### src/rtl/wheelsize_config_pkg.sv
// Shared constants and types for the wheel-circumference setting block:
// edit-buffer geometry, accepted range and the reset default.
package wheel_pkg;
  localparam int DIGITS     = 4;
  localparam int CUR_W      = $clog2(DIGITS);
  localparam int MM_W       = $clog2(10**DIGITS);
  localparam int BCD_W      = 4 * DIGITS;
  localparam int DEFAULT_MM = 2136;
  localparam int MIN_MM     = 500;
  localparam int MAX_MM     = 3000;
  localparam int BLINK_HALF = 2560;

  typedef enum logic [1:0] {IDLE, EDIT, CONVERT, CHECK} wheel_state_t;
  typedef logic [3:0]       bcd_digit_t;
  typedef logic [BCD_W-1:0] bcd_word_t;
  typedef logic [MM_W-1:0]  mm_t;
  typedef logic [CUR_W-1:0] cursor_t;

  function automatic bcd_word_t mm_to_bcd(input int unsigned mm);
    bcd_word_t   w;
    int unsigned v;
    w = '0;
    v = mm;
    for (int i = 0; i < DIGITS; i++) begin
      w[4*i +: 4] = bcd_digit_t'(v % 10);
      v = v / 10;
    end
    return w;
  endfunction

  localparam bcd_word_t DEFAULT_BCD = mm_to_bcd(DEFAULT_MM);

  function automatic bcd_digit_t bcd_inc(input bcd_digit_t d);
    return (d >= 4'd9) ? 4'd0 : d + 4'd1;
  endfunction
endpackage

### src/rtl/wheelsize_config_if.sv
// Menu/edit strobes from the button front-end plus the display and
// datapath outputs of the wheelsize setting block.
interface wheelsize_config_if;
  import wheel_pkg::*;

  logic      wheelsize_menu;
  logic      wheelsize_digit_change;
  logic      wheelsize_value_change;
  bcd_word_t edit_bcd;
  cursor_t   cursor;
  logic      blink;
  logic      editing;
  mm_t       wheel_mm;
  logic      wheel_update;
  logic      wheel_reject;

  modport master (
    output wheelsize_menu, wheelsize_digit_change, wheelsize_value_change,
    input  edit_bcd, cursor, blink, editing, wheel_mm, wheel_update, wheel_reject
  );

  modport slave (
    input  wheelsize_menu, wheelsize_digit_change, wheelsize_value_change,
    output edit_bcd, cursor, blink, editing, wheel_mm, wheel_update, wheel_reject
  );
endinterface

### src/rtl/wheelsize_config_blink_gen.sv
// Cursor blink generator: restarts high on clear, toggles every HALF enabled
// cycles, and sits low while disabled.
module blink_gen #(
  parameter int HALF = 2560
) (
  input  logic Clock,
  input  logic Reset,
  input  logic clr_i,
  input  logic en_i,
  output logic blink_o
);
  localparam int CNT_W = $clog2(HALF);

  logic [CNT_W-1:0] cnt_q, cnt_d;
  logic             blink_q, blink_d;

  always_comb begin
    cnt_d   = cnt_q;
    blink_d = blink_q;
    if (clr_i) begin
      cnt_d   = '0;
      blink_d = 1'b1;
    end else if (!en_i) begin
      cnt_d   = '0;
      blink_d = 1'b0;
    end else if (cnt_q == CNT_W'(HALF - 1)) begin
      cnt_d   = '0;
      blink_d = ~blink_q;
    end else begin
      cnt_d = cnt_q + CNT_W'(1);
    end
  end

  always_ff @(posedge Clock) begin
    if (Reset) begin
      cnt_q   <= '0;
      blink_q <= 1'b0;
    end else begin
      cnt_q   <= cnt_d;
      blink_q <= blink_d;
    end
  end

  assign blink_o = blink_q;
endmodule

### src/rtl/wheelsize_config.sv
// Wheel-circumference setting: BCD edit buffer with cursor/blink, sequential
// BCD-to-binary conversion on menu exit, range check, commit or reject.
module wheelsize_config
  import wheel_pkg::*;
(
  input  logic         Clock,
  input  logic         Reset,
  wheelsize_config_if.slave bus,
  output wheel_state_t state_o
);
  wheel_state_t state_q, state_d;
  logic         menu_q;
  bcd_word_t    edit_q, edit_d;
  bcd_word_t    active_q, active_d;
  cursor_t      cursor_q, cursor_d;
  cursor_t      idx_q, idx_d;
  mm_t          acc_q, acc_d;
  mm_t          wheel_mm_q, wheel_mm_d;
  logic         update_q, update_d;
  logic         reject_q, reject_d;
  logic         blink_clr;
  logic         blink;
  logic         menu_rise, menu_fall;
  bcd_digit_t   conv_digit;

  assign menu_rise = bus.wheelsize_menu & ~menu_q;
  assign menu_fall = ~bus.wheelsize_menu & menu_q;

  // Cursor 0 is the most significant digit, which lives in the top nibble.
  always_comb begin
    conv_digit = '0;
    for (int i = 0; i < DIGITS; i++) begin
      if (i == DIGITS - 1 - int'(idx_q)) conv_digit = edit_q[4*i +: 4];
    end
  end

  always_comb begin
    state_d    = state_q;
    edit_d     = edit_q;
    active_d   = active_q;
    cursor_d   = cursor_q;
    idx_d      = idx_q;
    acc_d      = acc_q;
    wheel_mm_d = wheel_mm_q;
    update_d   = 1'b0;
    reject_d   = 1'b0;
    blink_clr  = 1'b0;
    unique case (state_q)
      IDLE: begin
        if (menu_rise) begin
          edit_d    = active_q;
          cursor_d  = '0;
          blink_clr = 1'b1;
          state_d   = EDIT;
        end
      end
      EDIT: begin
        if (menu_fall) begin
          acc_d   = '0;
          idx_d   = '0;
          state_d = CONVERT;
        end else begin
          for (int i = 0; i < DIGITS; i++) begin
            if (bus.wheelsize_value_change && (i == DIGITS - 1 - int'(cursor_q)))
              edit_d[4*i +: 4] = bcd_inc(edit_q[4*i +: 4]);
          end
          if (bus.wheelsize_digit_change)
            cursor_d = (cursor_q == cursor_t'(DIGITS - 1)) ? '0 : cursor_q + cursor_t'(1);
        end
      end
      CONVERT: begin
        acc_d = acc_q * mm_t'(10) + mm_t'(conv_digit);
        idx_d = idx_q + cursor_t'(1);
        if (idx_q == cursor_t'(DIGITS - 1)) state_d = CHECK;
      end
      CHECK: begin
        if ((acc_q >= mm_t'(MIN_MM)) && (acc_q <= mm_t'(MAX_MM))) begin
          wheel_mm_d = acc_q;
          active_d   = edit_q;
          update_d   = 1'b1;
        end else begin
          edit_d   = active_q;
          reject_d = 1'b1;
        end
        state_d = IDLE;
      end
      default: state_d = IDLE;
    endcase
  end

  always_ff @(posedge Clock) begin
    if (Reset) begin
      state_q    <= IDLE;
      menu_q     <= 1'b0;
      edit_q     <= DEFAULT_BCD;
      active_q   <= DEFAULT_BCD;
      cursor_q   <= '0;
      idx_q      <= '0;
      acc_q      <= '0;
      wheel_mm_q <= mm_t'(DEFAULT_MM);
      update_q   <= 1'b0;
      reject_q   <= 1'b0;
    end else begin
      state_q    <= state_d;
      menu_q     <= bus.wheelsize_menu;
      edit_q     <= edit_d;
      active_q   <= active_d;
      cursor_q   <= cursor_d;
      idx_q      <= idx_d;
      acc_q      <= acc_d;
      wheel_mm_q <= wheel_mm_d;
      update_q   <= update_d;
      reject_q   <= reject_d;
    end
  end

  blink_gen #(.HALF(BLINK_HALF)) u_blink (
    .Clock   (Clock),
    .Reset   (Reset),
    .clr_i   (blink_clr),
    .en_i    (state_d == EDIT),
    .blink_o (blink)
  );

  assign bus.edit_bcd     = edit_q;
  assign bus.cursor       = cursor_q;
  assign bus.blink        = blink;
  assign bus.editing      = (state_q == EDIT);
  assign bus.wheel_mm     = wheel_mm_q;
  assign bus.wheel_update = update_q;
  assign bus.wheel_reject = reject_q;
  assign state_o          = state_q;
endmodule
### src/flat_wrapper.sv
// flat-port wrapper written by rule: the top's interface ports become plain ports
module wheelsize_config_flat import wheel_pkg::*;
  (Clock, Reset, state_o, bus_wheelsize_menu, bus_wheelsize_digit_change, bus_wheelsize_value_change, bus_edit_bcd, bus_cursor, bus_blink, bus_editing, bus_wheel_mm, bus_wheel_update, bus_wheel_reject);
  wheelsize_config_if bus_i ();
  input  logic Clock;
  input  logic Reset;
  output wheel_state_t state_o;
  input wire logic [$bits(bus_i.wheelsize_menu)-1:0] bus_wheelsize_menu;
  input wire logic [$bits(bus_i.wheelsize_digit_change)-1:0] bus_wheelsize_digit_change;
  input wire logic [$bits(bus_i.wheelsize_value_change)-1:0] bus_wheelsize_value_change;
  output wire logic [$bits(bus_i.edit_bcd)-1:0] bus_edit_bcd;
  output wire logic [$bits(bus_i.cursor)-1:0] bus_cursor;
  output wire logic [$bits(bus_i.blink)-1:0] bus_blink;
  output wire logic [$bits(bus_i.editing)-1:0] bus_editing;
  output wire logic [$bits(bus_i.wheel_mm)-1:0] bus_wheel_mm;
  output wire logic [$bits(bus_i.wheel_update)-1:0] bus_wheel_update;
  output wire logic [$bits(bus_i.wheel_reject)-1:0] bus_wheel_reject;
  assign bus_i.wheelsize_menu = bus_wheelsize_menu;
  assign bus_i.wheelsize_digit_change = bus_wheelsize_digit_change;
  assign bus_i.wheelsize_value_change = bus_wheelsize_value_change;
  assign bus_edit_bcd = bus_i.edit_bcd;
  assign bus_cursor = bus_i.cursor;
  assign bus_blink = bus_i.blink;
  assign bus_editing = bus_i.editing;
  assign bus_wheel_mm = bus_i.wheel_mm;
  assign bus_wheel_update = bus_i.wheel_update;
  assign bus_wheel_reject = bus_i.wheel_reject;
  wheelsize_config u_core (.Clock(Clock), .Reset(Reset), .bus(bus_i), .state_o(state_o));
endmodule
### config.mk
export PLATFORM = ihp-sg13g2
export DESIGN_NAME = wheelsize_config_flat
export DESIGN_NICKNAME = d
export VERILOG_FILES = /design/src/rtl/wheelsize_config_pkg.sv /design/src/rtl/wheelsize_config_if.sv /design/src/rtl/wheelsize_config_blink_gen.sv /design/src/rtl/wheelsize_config.sv /design/src/flat_wrapper.sv
export SDC_FILE = /design/constraint.sdc
export NUM_CORES = 1
export LEC_CHECK = 0
export BUFFER_PORTS_ARGS = -buffer_cell sg13g2_buf_2
export CAP_MARGIN = 15
export CORE_UTILIZATION = 45
export DETAILED_ROUTE_END_ITERATION = 8
export SLEW_MARGIN = 20
export SYNTH_ARGS = -nofsm -noshare
export SYNTH_HDL_FRONTEND = slang
export SYNTH_HIERARCHICAL = 1
export SYNTH_SLANG_ARGS = --single-unit
### constraint.sdc
create_clock -name Clock -period 2.31 [get_ports Clock]
set_clock_uncertainty 0.05 [all_clocks]
set_input_delay 0.3465 -clock Clock [delete_from_list [all_inputs] [get_ports Clock]]
set_output_delay 0.3465 -clock Clock [all_outputs]
set_load 0.005 [all_outputs]
==> flow_summary.toml, run 1 <==
[outcome]
status = "complete, but fails checks"
failed_checks = "max-fanout violations"

[placed_design]
hpwl_um = 15100
place_congestion = 0.473
port_buffers = 42
placed_area_mm2 = 0.0110

[drt]
post_drt_wl_per_cell_um = 22.7
avgViaCountPerCell = 6.03
first_iter_violations = 296
wirelength_um = 19800
ant_nets = 0
first_pass_iters = 5
drc = 0
via_count = 5265

[logic_synthesis]
synth_seq_area_share_pct = 38.9
yosys.area_share.simple_pct = 25.7
synthMuxAreaShare_pct = 3.93
ys_types = 39
yosysWarnings = 5
synth_comb_area_leader = "simple AND/OR/NAND/NOR gates"
ys_ff_latch = 82
avgSynthCellArea_um2 = 14.4
synthXorXnorAreaFrac_pct = 5.62
netlist_instances = 718
syn-cell-area_mm2 = 0.0103
synth_compound_area_share_pct = 16.8

[grt]
grt_max_degree = 17
use_metal2_pct = 19.3
grt.busiest_layer = "Metal2"
grt-ovfl-total = 0
grt_pass1_vias = 5193
grt_pass1_wl_um = 32000
gr-usage-metal4_pct = 0
track_usage_pct = 7.85
grtUsagemetal3_pct = 12.7
antenna_found_initial = 0

[timing]
worst_slew_pin_slew_ps = 435
slew_violations = 0
max_freq_mhz = 475
min_period_over_period_pct = 91.2
whs_ps = 164
rsz0062_at_grt = "false"
hold_viol = 0
fin_tns_setup_ps = 0
setup_violations = 0
fanout_violations = 1
min_period_ps = 2110
slew_headroom_pct = 82.7

[floorplanning]
rows = 39
fp.coreArea_mm2 = 0.0223
die_area_mm2 = 0.0348
die_x_um = 187
initial_core_util_pct = 46.4
nWellTaps = 0
fp.dieH_um = 187
io_pins = 43

[clock_network]
cts-root-buf = "buf_8"
clockBufferDepth = 2
cts_max_level = 4
insertion_delay_ps = 300
cts_buffers = 17
holdBufCountCts = 0
numClockSinks = 82
cts_tree = "built"
path_clk_slew_ps = 30

[cells_and_area]
area_growth_pct = 14.4
final_layout_size_suffix_gt1_share_pct = 7.90
utilization_pct = 53.1
finalNetCount = 866
diodes = 0
n_fill_cell = 1282
fin_area_mm2 = 0.0118

[power_and_ir_drop]
p_per_area_mw_per_mm2 = 307
leakage_nw = 711
irDropWorstVdd_uv = 7100

[worst_setup_path]
critical_path_arrival_ps = 2230
cp.required_ps = 2430
crit_type = "reg -> reg"
cp_common_cell = "buf_1"
worstSetupStartpointType = "flip-flop"
crit_chain = "buf_1 > buf_1 > o21ai_1 > o21ai_1 > and2_1 > o21ai_1 > or2_1 > buf_1 > buf_1 > nand2_1 > a21oi_1"
critPathMaxStageDelay_ps = 250
cpLargestDelayFamily = "buffers and inverters"
crit_path_end_kind = "flip-flop"
crit_path_max_fanout = 8
cp_num_buf_inv = 4
critPathSlowestCell = "or2_1"

[run]
max_cap_violations = 0

[worst_hold_path]
hp-class = "in -> reg"
==> state kept, by name, indices dropped and copies added, names as in the netlist <==
| register | count |
|---|---|
| u_core/acc_q | 14 |
| u_core/active_q | 16 |
| u_core/bus.cursor | 2 |
| u_core/bus.edit_bcd | 16 |
| u_core/bus.wheel_mm | 14 |
| u_core/bus.wheel_reject | 1 |
| u_core/bus.wheel_update | 1 |
| u_core/idx_q | 2 |
| u_core/menu_q | 1 |
| u_core/state_o | 2 |
| u_core/u_blink/blink_o | 1 |
| u_core/u_blink/cnt_q | 12 |
==> final cells by class <==
type                    instances  area (µm²)  area share (%)
clock inverters                14        76.2           0.644
clock buffers                  17         749            6.34
flip-flops and latches         82        4020            34.0
repair buffers                111         885            7.49
multi-input cells             544        5380            45.5
tie cells                      82         595            5.03
inverters                      23         127            1.07
==> synthesized netlist by cell type (all sizes together) <==
master / count / area share, %
nand3b: 9 / 1.1
nand2: 92 / 6.5
and2: 19 / 1.7
inv: 23 / 1.2
nand4: 10 / 1.1
and4: 3 / 0.44
or4: 1 / 0.14
a21oi: 58 / 5.2
or3: 3 / 0.37
tiehi: 2 / 0.14
a22oi: 35 / 3.7
nor2: 75 / 5.3
nand2b: 17 / 1.5
and3: 3 / 0.37
xnor2: 24 / 3.4
nor2b: 21 / 1.9
dfrbpq: 82 / 39
o21ai: 60 / 5.3
or2: 21 / 1.8
nor4: 3 / 0.32
nand3: 21 / 1.8
a21o: 10 / 1.2
mux2: 14 / 2.5
mux4: 4 / 1.5
xor2: 16 / 2.2
a221oi: 10 / 1.4
nor3: 15 / 1.4
buf: 67 / 7.8
==> final timing paths <==
kind                           startpoint  cells past startpoint  slack [ps]                      end
setup / recovery          u_core/acc_q[3]                     11         200   u_core/bus.wheel_mm[2]
hold / removal                      Reset                      2         160     u_core/bus.cursor[0]
setup reg to reg          u_core/acc_q[3]                     11         200   u_core/bus.wheel_mm[2]
hold reg to reg   u_core/bus.wheel_mm[12]                      1         220  u_core/bus.wheel_mm[12]
==> per-stage QoR <==
stage          total power (W)  instances  worst slack [ps]
2_1_floorplan          0.00207        798               546
3_3_place_gp           0.00210        840               299
3_5_place_dp           0.00211        840               199
4_1_cts                0.00366        871               199
5_1_grt                0.00374        873              31.6
6_report               0.00363        873               204
==> worst register-to-register path, stage by stage (launching register included) <==
cell and delay [ps]:
dfrbpq_1 220, buf_1 150, buf_1 160, o21ai_1 140
o21ai_1 80, and2_1 90, o21ai_1 230, or2_1 260
buf_1 220, buf_1 210, nand2_1 90, a21oi_1 80
==> placed cells by master (no fill, tap or decap), types with 24 or more instances in the layout <==
| master | n |
|---|---|
| nand2_1 | 91 |
| dfrbpq_1 | 82 |
| tiehi | 82 |
| nor2_1 | 74 |
| buf_1 | 67 |
| o21ai_1 | 60 |
| a21oi_1 | 56 |
| buf_2 | 44 |
| inv_1 | 36 |
| a22oi_1 | 35 |
| xnor2_1 | 24 |
==> cells by family after synthesis <==
logic type / Yosys count
buffers and inverters: 90
multiplexers: 18
XOR/XNOR: 40
flip-flops: 82
other: 2
AND/OR/NAND/NOR: 313
AO/OA/AOI/OAI: 173
==> routing by layer <==
layer	share of wire, %	routed length [µm]	vias up
Metal1	-	-	2728
Metal2	51	10200	2419
Metal3	46	9100	118
Metal4	2.6	515	0
Metal5	0	0	-
==> power by group <==
part           total [W]  switching, W  internal (W)
Sequential       0.00193     0.0000210       0.00191
Clock            0.00154      0.000481       0.00105
Combinational   0.000160      0.000104     0.0000555
Total            0.00363      0.000606       0.00302
==> what timing repair did <==
| action | in CTS | in global routing |
|---|---|---|
| gates resized for setup | 0 | 0 |
| setup buffers | 0 | 2 |
| endpoints found under the hold margin | 0 | 0 |
| setup endpoints to repair | 0 | 4 |
(Power assumes the default switching activity.)
==> run 2: changes to the inputs <==
--- a/config.mk
+++ b/config.mk
@@ -8,6 +8,7 @@
 export BUFFER_PORTS_ARGS = -buffer_cell sg13g2_buf_2
 export CAP_MARGIN = 15
 export CORE_UTILIZATION = 45
+export CTS_BUF_LIST = sg13g2_buf_16
 export DETAILED_ROUTE_END_ITERATION = 8
 export SLEW_MARGIN = 20
 export SYNTH_ARGS = -nofsm -noshare
==> run 2 against run 1 <==
Compared with the run above:
- the run still ends with max-fanout violations unresolved
- global-route usage about the same
- via count decreased by 0.44%
- sequential power about the same
- combinational power about the same
- cell area increased by 0.18%
- wire length decreased by 0.13%
- final cell count unchanged
- clock power about the same
- setup slack improved by 29 ps
- register-to-register slack improved by 30 ps
- count of clock-buffer cells in the layout unchanged
- fmax increased by 1.4%
- critical path type unchanged
- largest cell class unchanged
==> flow_summary.toml, run 2 (synthesis gave the netlist of run 1 again) <==
[drt]
wirelength_um = 19800
first_pass_iters = 5
post_drt_wl_per_cell_um = 22.7
drc = 0
via_count = 5242
first_iter_violations = 275
ant_nets = 0
avgViaCountPerCell = 6.00

[grt]
antenna_found_initial = 0
track_usage_pct = 7.83
grt_max_degree = 17
grt_pass1_vias = 5196
grt_pass1_wl_um = 32000
grt-ovfl-total = 0

[floorplanning]
initial_core_util_pct = 46.4
nWellTaps = 0
fp.dieH_um = 187
fp.coreArea_mm2 = 0.0223
io_pins = 43
die_x_um = 187
die_area_mm2 = 0.0348
rows = 39

[placed_design]
hpwl_um = 15100
pre_cts_ws_ps = 199
place_congestion = 0.473
port_buffers = 42

[timing]
fanout_violations = 1
setup_violations = 0
min_period_over_period_pct = 89.9
slew_headroom_pct = 82.2
min_period_ps = 2080
slew_violations = 0
max_freq_mhz = 481
worst_slew_pin_slew_ps = 447
rsz0062_at_grt = "false"
hold_viol = 0
final.setup.worst_slack_ps = 233
fin_tns_setup_ps = 0

[clock_network]
cts_tree = "built"
insertion_delay_ps = 220
cts-root-buf = "buf_16"
cts_max_level = 4
cts_buffers = 17
path_clk_slew_ps = 30
clockBufferDepth = 2
holdBufCountCts = 0
numClockSinks = 82

[worst_setup_path]
crit_type = "reg -> reg"
r2r_setup_slack_ps = 230
critPathSlowestCell = "dfrbpq_1"
critPathMaxStageDelay_ps = 220
cp.required_ps = 2350
cpLargestDelayFamily = "compound AO/OA/AOI/OAI gates"
crit_path_max_fanout = 8
r2r-start = "u_core/acc_q[3]"
r2r_cells = 12
cp_common_cell = "o21ai_1"
cp_num_buf_inv = 3
crit_chain = "buf_1 > buf_1 > o21ai_1 > o21ai_1 > and2_1 > o21ai_1 > nand2_1 > nand2_1 > buf_1 > a22oi_1 > o21ai_1 > nor2b_1"
r2r_end = "u_core/bus.edit_bcd[7]"
crit_path_end_kind = "flip-flop"
worstSetupStartpointType = "flip-flop"
critical_path_arrival_ps = 2120

[cells_and_area]
final_layout_size_suffix_gt1_share_pct = 7.90
area_growth_pct = 14.6
finalNetCount = 866
utilization_pct = 53.2
diodes = 0
layout_common_cells = "91 x nand2_1, 82 x dfrbpq_1, 82 x tiehi"
n_fill_cell = 1282
final_common_cell = "nand2_1"

[run]
max_cap_violations = 0

[worst_hold_path]
worstHoldStart = "u_core/bus.wheel_mm[12]"
hp-class = "reg -> reg"
whs_path_depth = 1
min_to = "u_core/bus.wheel_mm[12]"

[outcome]
status = "complete, but fails checks"
failed_checks = "max-fanout violations"

[power_and_ir_drop]
total_power_w = 0.00366
irDropWorstVdd_uv = 8380
p_per_area_mw_per_mm2 = 308
leakage_nw = 710
run 2: changes by cell type in the layout (fill, tap and decap cells not counted):
cell / change
buf_16: +1
buf_8: -1
run 2: cell type report:
class                      count  area, µm²  area share, %
sequential                    82       4020           33.9
inverter                      23        127           1.07
timing repair buffer         111        885           7.47
clock inverter                14       76.2          0.643
clock buffer                  17        771           6.51
multi-input combinational    544       5380           45.4
tie                           82        595           5.02
run 2: stage by stage:
| stage | instances | instance area (µm²) | hold WS (ps) |
|---|---|---|---|
| global placement | 840 | 11000 | 214 |
| detailed placement | 840 | 11000 | 218 |
| global route | 873 | 11800 | 235 |
| floorplan | 798 | 10900 | 213 |
| CTS | 871 | 11800 | 222 |
| finish | 873 | 11800 | 221 |
run 2: metal layers:
metal   vias to the layer above  global-route usage, %  wire (µm)  part of all wire (%)
Metal5                        -                      0         31                  0.16
Metal4                        2                 0.0257        593                   3.0
Metal3                      144                   12.7       9010                    46
Metal2                     2366                   19.3      10200                    51
Metal1                     2730                      -          -                     -
run 2: repair_timing:
action                                  in CTS  in global routing
gates resized for setup                      0                  0
endpoints found under the setup margin       0                  2
setup buffers                                0                  2
run 2: worst max path at each step:
| stage | start | to | slack [ps] | cells past startpoint |
|---|---|---|---|---|
| CTS | u_core/acc_q[3] | u_core/acc_q[13] | 200 | 10 |
| finish | u_core/acc_q[3] | u_core/bus.edit_bcd[7] | 230 | 12 |
| global route | u_core/acc_q[3] | u_core/bus.wheel_mm[2] | 30 | 11 |
| floorplan | u_core/acc_q[3] | u_core/acc_q[11] | 550 | 11 |
| global placement | u_core/acc_q[4] | u_core/acc_q[11] | 300 | 10 |
| detailed placement | u_core/acc_q[3] | u_core/acc_q[11] | 200 | 11 |
run 2: report_power, final:
group          total [W]  internal, W  switching, W
sequential       0.00194      0.00192     0.0000207
clock            0.00156      0.00108      0.000480
combinational   0.000160    0.0000555      0.000105
total            0.00366      0.00305      0.000605
==> run 3: changes to the inputs <==
==> constraint.sdc (replaced) <==
create_clock -name Clock -period 2.2 [get_ports Clock]
set_clock_uncertainty 0.05 [all_clocks]
set_input_delay 0.33 -clock Clock [delete_from_list [all_inputs] [get_ports Clock]]
set_output_delay 0.33 -clock Clock [all_outputs]
set_load 0.005 [all_outputs]
==> run 3 against run 2 <==
Compared with the run above:
- worst hold slack worse by 2.1 ps
- cell area is 0.32% higher
- count of clock-buffer cells in the layout stayed put
- the flow still finishes with violations (max-fanout violations)
- wire length is 1.6% higher
- fmax is 2.5% lower
- register-to-register slack worse by 160 ps
- final cell count is 0.23% higher
- global-route usage hardly changed
- first-iteration DRC count is 12% higher
- utilization is 0.17 points higher
==> flow_summary.toml, run 3 (synthesis gave the netlist of run 1 again) <==
[worst_setup_path]
cp_common_cell = "a21o_1"
r2r_cells = 11
critPathSlowestCell = "dfrbpq_1"
critical_path_arrival_ps = 2160
cp.required_ps = 2230
crit_path_end_kind = "flip-flop"
worstSetupStartpointType = "flip-flop"
r2r_setup_slack_ps = 70
critPathMaxStageDelay_ps = 270
r2r_end = "u_core/acc_q[13]"
crit_path_max_fanout = 8
crit_type = "reg -> reg"
crit_chain = "buf_1 > nand2_1 > nor3_1 > a21o_1 > a21o_1 > mux2_1 > a221oi_1 > buf_2 > nand4_1 > xor2_1 > o21ai_1"
r2r-start = "u_core/acc_q[3]"

[cells_and_area]
final_layout_size_suffix_gt1_share_pct = 9.14
area_growth_pct = 15.0
final-instance-count-excl-fill = 875
finalNetCount = 868
diodes = 0
final_common_cell = "nand2_1"
layout_common_cells = "90 x nand2_1, 82 x dfrbpq_1, 82 x tiehi"
utilization_pct = 53.3
n_fill_cell = 1307

[placed_design]
port_buffers = 42
pre_cts_ws_ps = 2.24
hpwl_um = 15100
dp_cells = 840
place_congestion = 0.476

[floorplanning]
die_area_mm2 = 0.0348
die_x_um = 187
rows = 39
fp.dieH_um = 187
initial_core_util_pct = 46.4
fp.coreArea_mm2 = 0.0223
nWellTaps = 0
io_pins = 43

[worst_hold_path]
min_to = "u_core/bus.wheel_mm[12]"
whs_path_depth = 1
worstHoldStart = "u_core/bus.wheel_mm[12]"
hp-class = "reg -> reg"

[grt]
antenna_found_initial = 0
grt.busiest_layer = "Metal2"
grt_pass1_vias = 5107
grt_max_degree = 17
grt_pass1_wl_um = 31600
grt-ovfl-total = 0
grtUsagemetal3_pct = 12.6
use_metal2_pct = 19.4
gr-usage-metal4_pct = 0
track_usage_pct = 7.82

[outcome]
status = "complete, but fails checks"
failed_checks = "max-fanout violations"

[clock_network]
cts_tree = "built"
numClockSinks = 82
path_clk_slew_ps = 20
cts-root-buf = "buf_16"
holdBufCountCts = 0
clockBufferDepth = 2
cts_buffers = 17
cts_max_level = 4
insertion_delay_ps = 220

[run]
max_cap_violations = 0

[timing]
slew_violations = 0
setup_violations = 0
max_freq_mhz = 470
fanout_violations = 1
min_period_over_period_pct = 96.8
final.setup.worst_slack_ps = 70.4
min_period_ps = 2130
hold_viol = 0
slew_headroom_pct = 84.7
whs_ps = 219
worst_slew_pin_slew_ps = 384

[power_and_ir_drop]
leakage_nw = 701
irDropWorstVdd_uv = 8180
p_per_area_mw_per_mm2 = 323
total_power_w = 0.00384

[drt]
post_drt_wl_per_cell_um = 23.0
first_pass_iters = 4
drc = 0
avgViaCountPerCell = 5.96
ant_nets = 0
first_iter_violations = 309
via_count = 5217
wirelength_um = 20100
## run 3: worst max-delay path by stage
stage,startpoint,depth (start not counted),end,slack (ps)
after floorplan,u_core/acc_q[3],11,u_core/acc_q[11],440
final,u_core/acc_q[3],11,u_core/acc_q[13],70
after global placement,u_core/acc_q[3],11,u_core/bus.edit_bcd[9],170
after detailed placement,u_core/acc_q[3],11,u_core/bus.wheel_mm[2],2
after global routing,u_core/acc_q[3],11,u_core/acc_q[13],-60
after CTS,u_core/acc_q[3],11,u_core/bus.wheel_mm[2],5
## run 3: cell type report
class                      instances  area, µm²  share of cell area (%)
timing repair buffer             113        914                    7.69
sequential                        82       4020                    33.8
tie                               82        595                    5.01
clock buffer                      17        771                    6.49
inverter                          23        127                    1.07
clock inverter                    14       76.2                   0.641
multi-input combinational        544       5390                    45.3
## run 3: through the flow
| stage | cell area [µm²] | TNS [ps] |
|---|---|---|
| after floorplan | 10900 | 0 |
| after global placement | 11000 | 0 |
| after detailed placement | 11000 | 0 |
| after CTS | 11800 | 0 |
| after global routing | 11900 | -118 |
| final | 11900 | 0 |
## run 3: power by group
group          switching [W]  internal [W]
Sequential         0.0000218       0.00201
Clock               0.000507       0.00113
Combinational       0.000111     0.0000587
## run 3: critical path, delay by kind of cell (launching register included)
family / cells / cell delay (ps)
multiplexers: 1 / 200
buffers and inverters: 2 / 310
AO/OA/AOI/OAI: 4 / 640
AND/OR/NAND/NOR: 3 / 370
XOR/XNOR: 1 / 130
flip-flops: 1 / 270
## run 3: routing by layer
| metal | wire length (µm) | part of all wire, % | vias up |
|---|---|---|---|
| Metal5 | 0 | 0 | - |
| Metal1 | - | - | 2724 |
| Metal3 | 8920 | 44 | 105 |
| Metal4 | 457 | 2.3 | 0 |
| Metal2 | 10700 | 53 | 2388 |
## run 3: timing repair
| item | 4_1_cts | 5_1_grt |
|---|---|---|
| setup endpoints to repair | 0 | 31 |
| setup buffers | 0 | 4 |
| gates resized for setup | 0 | 6 |
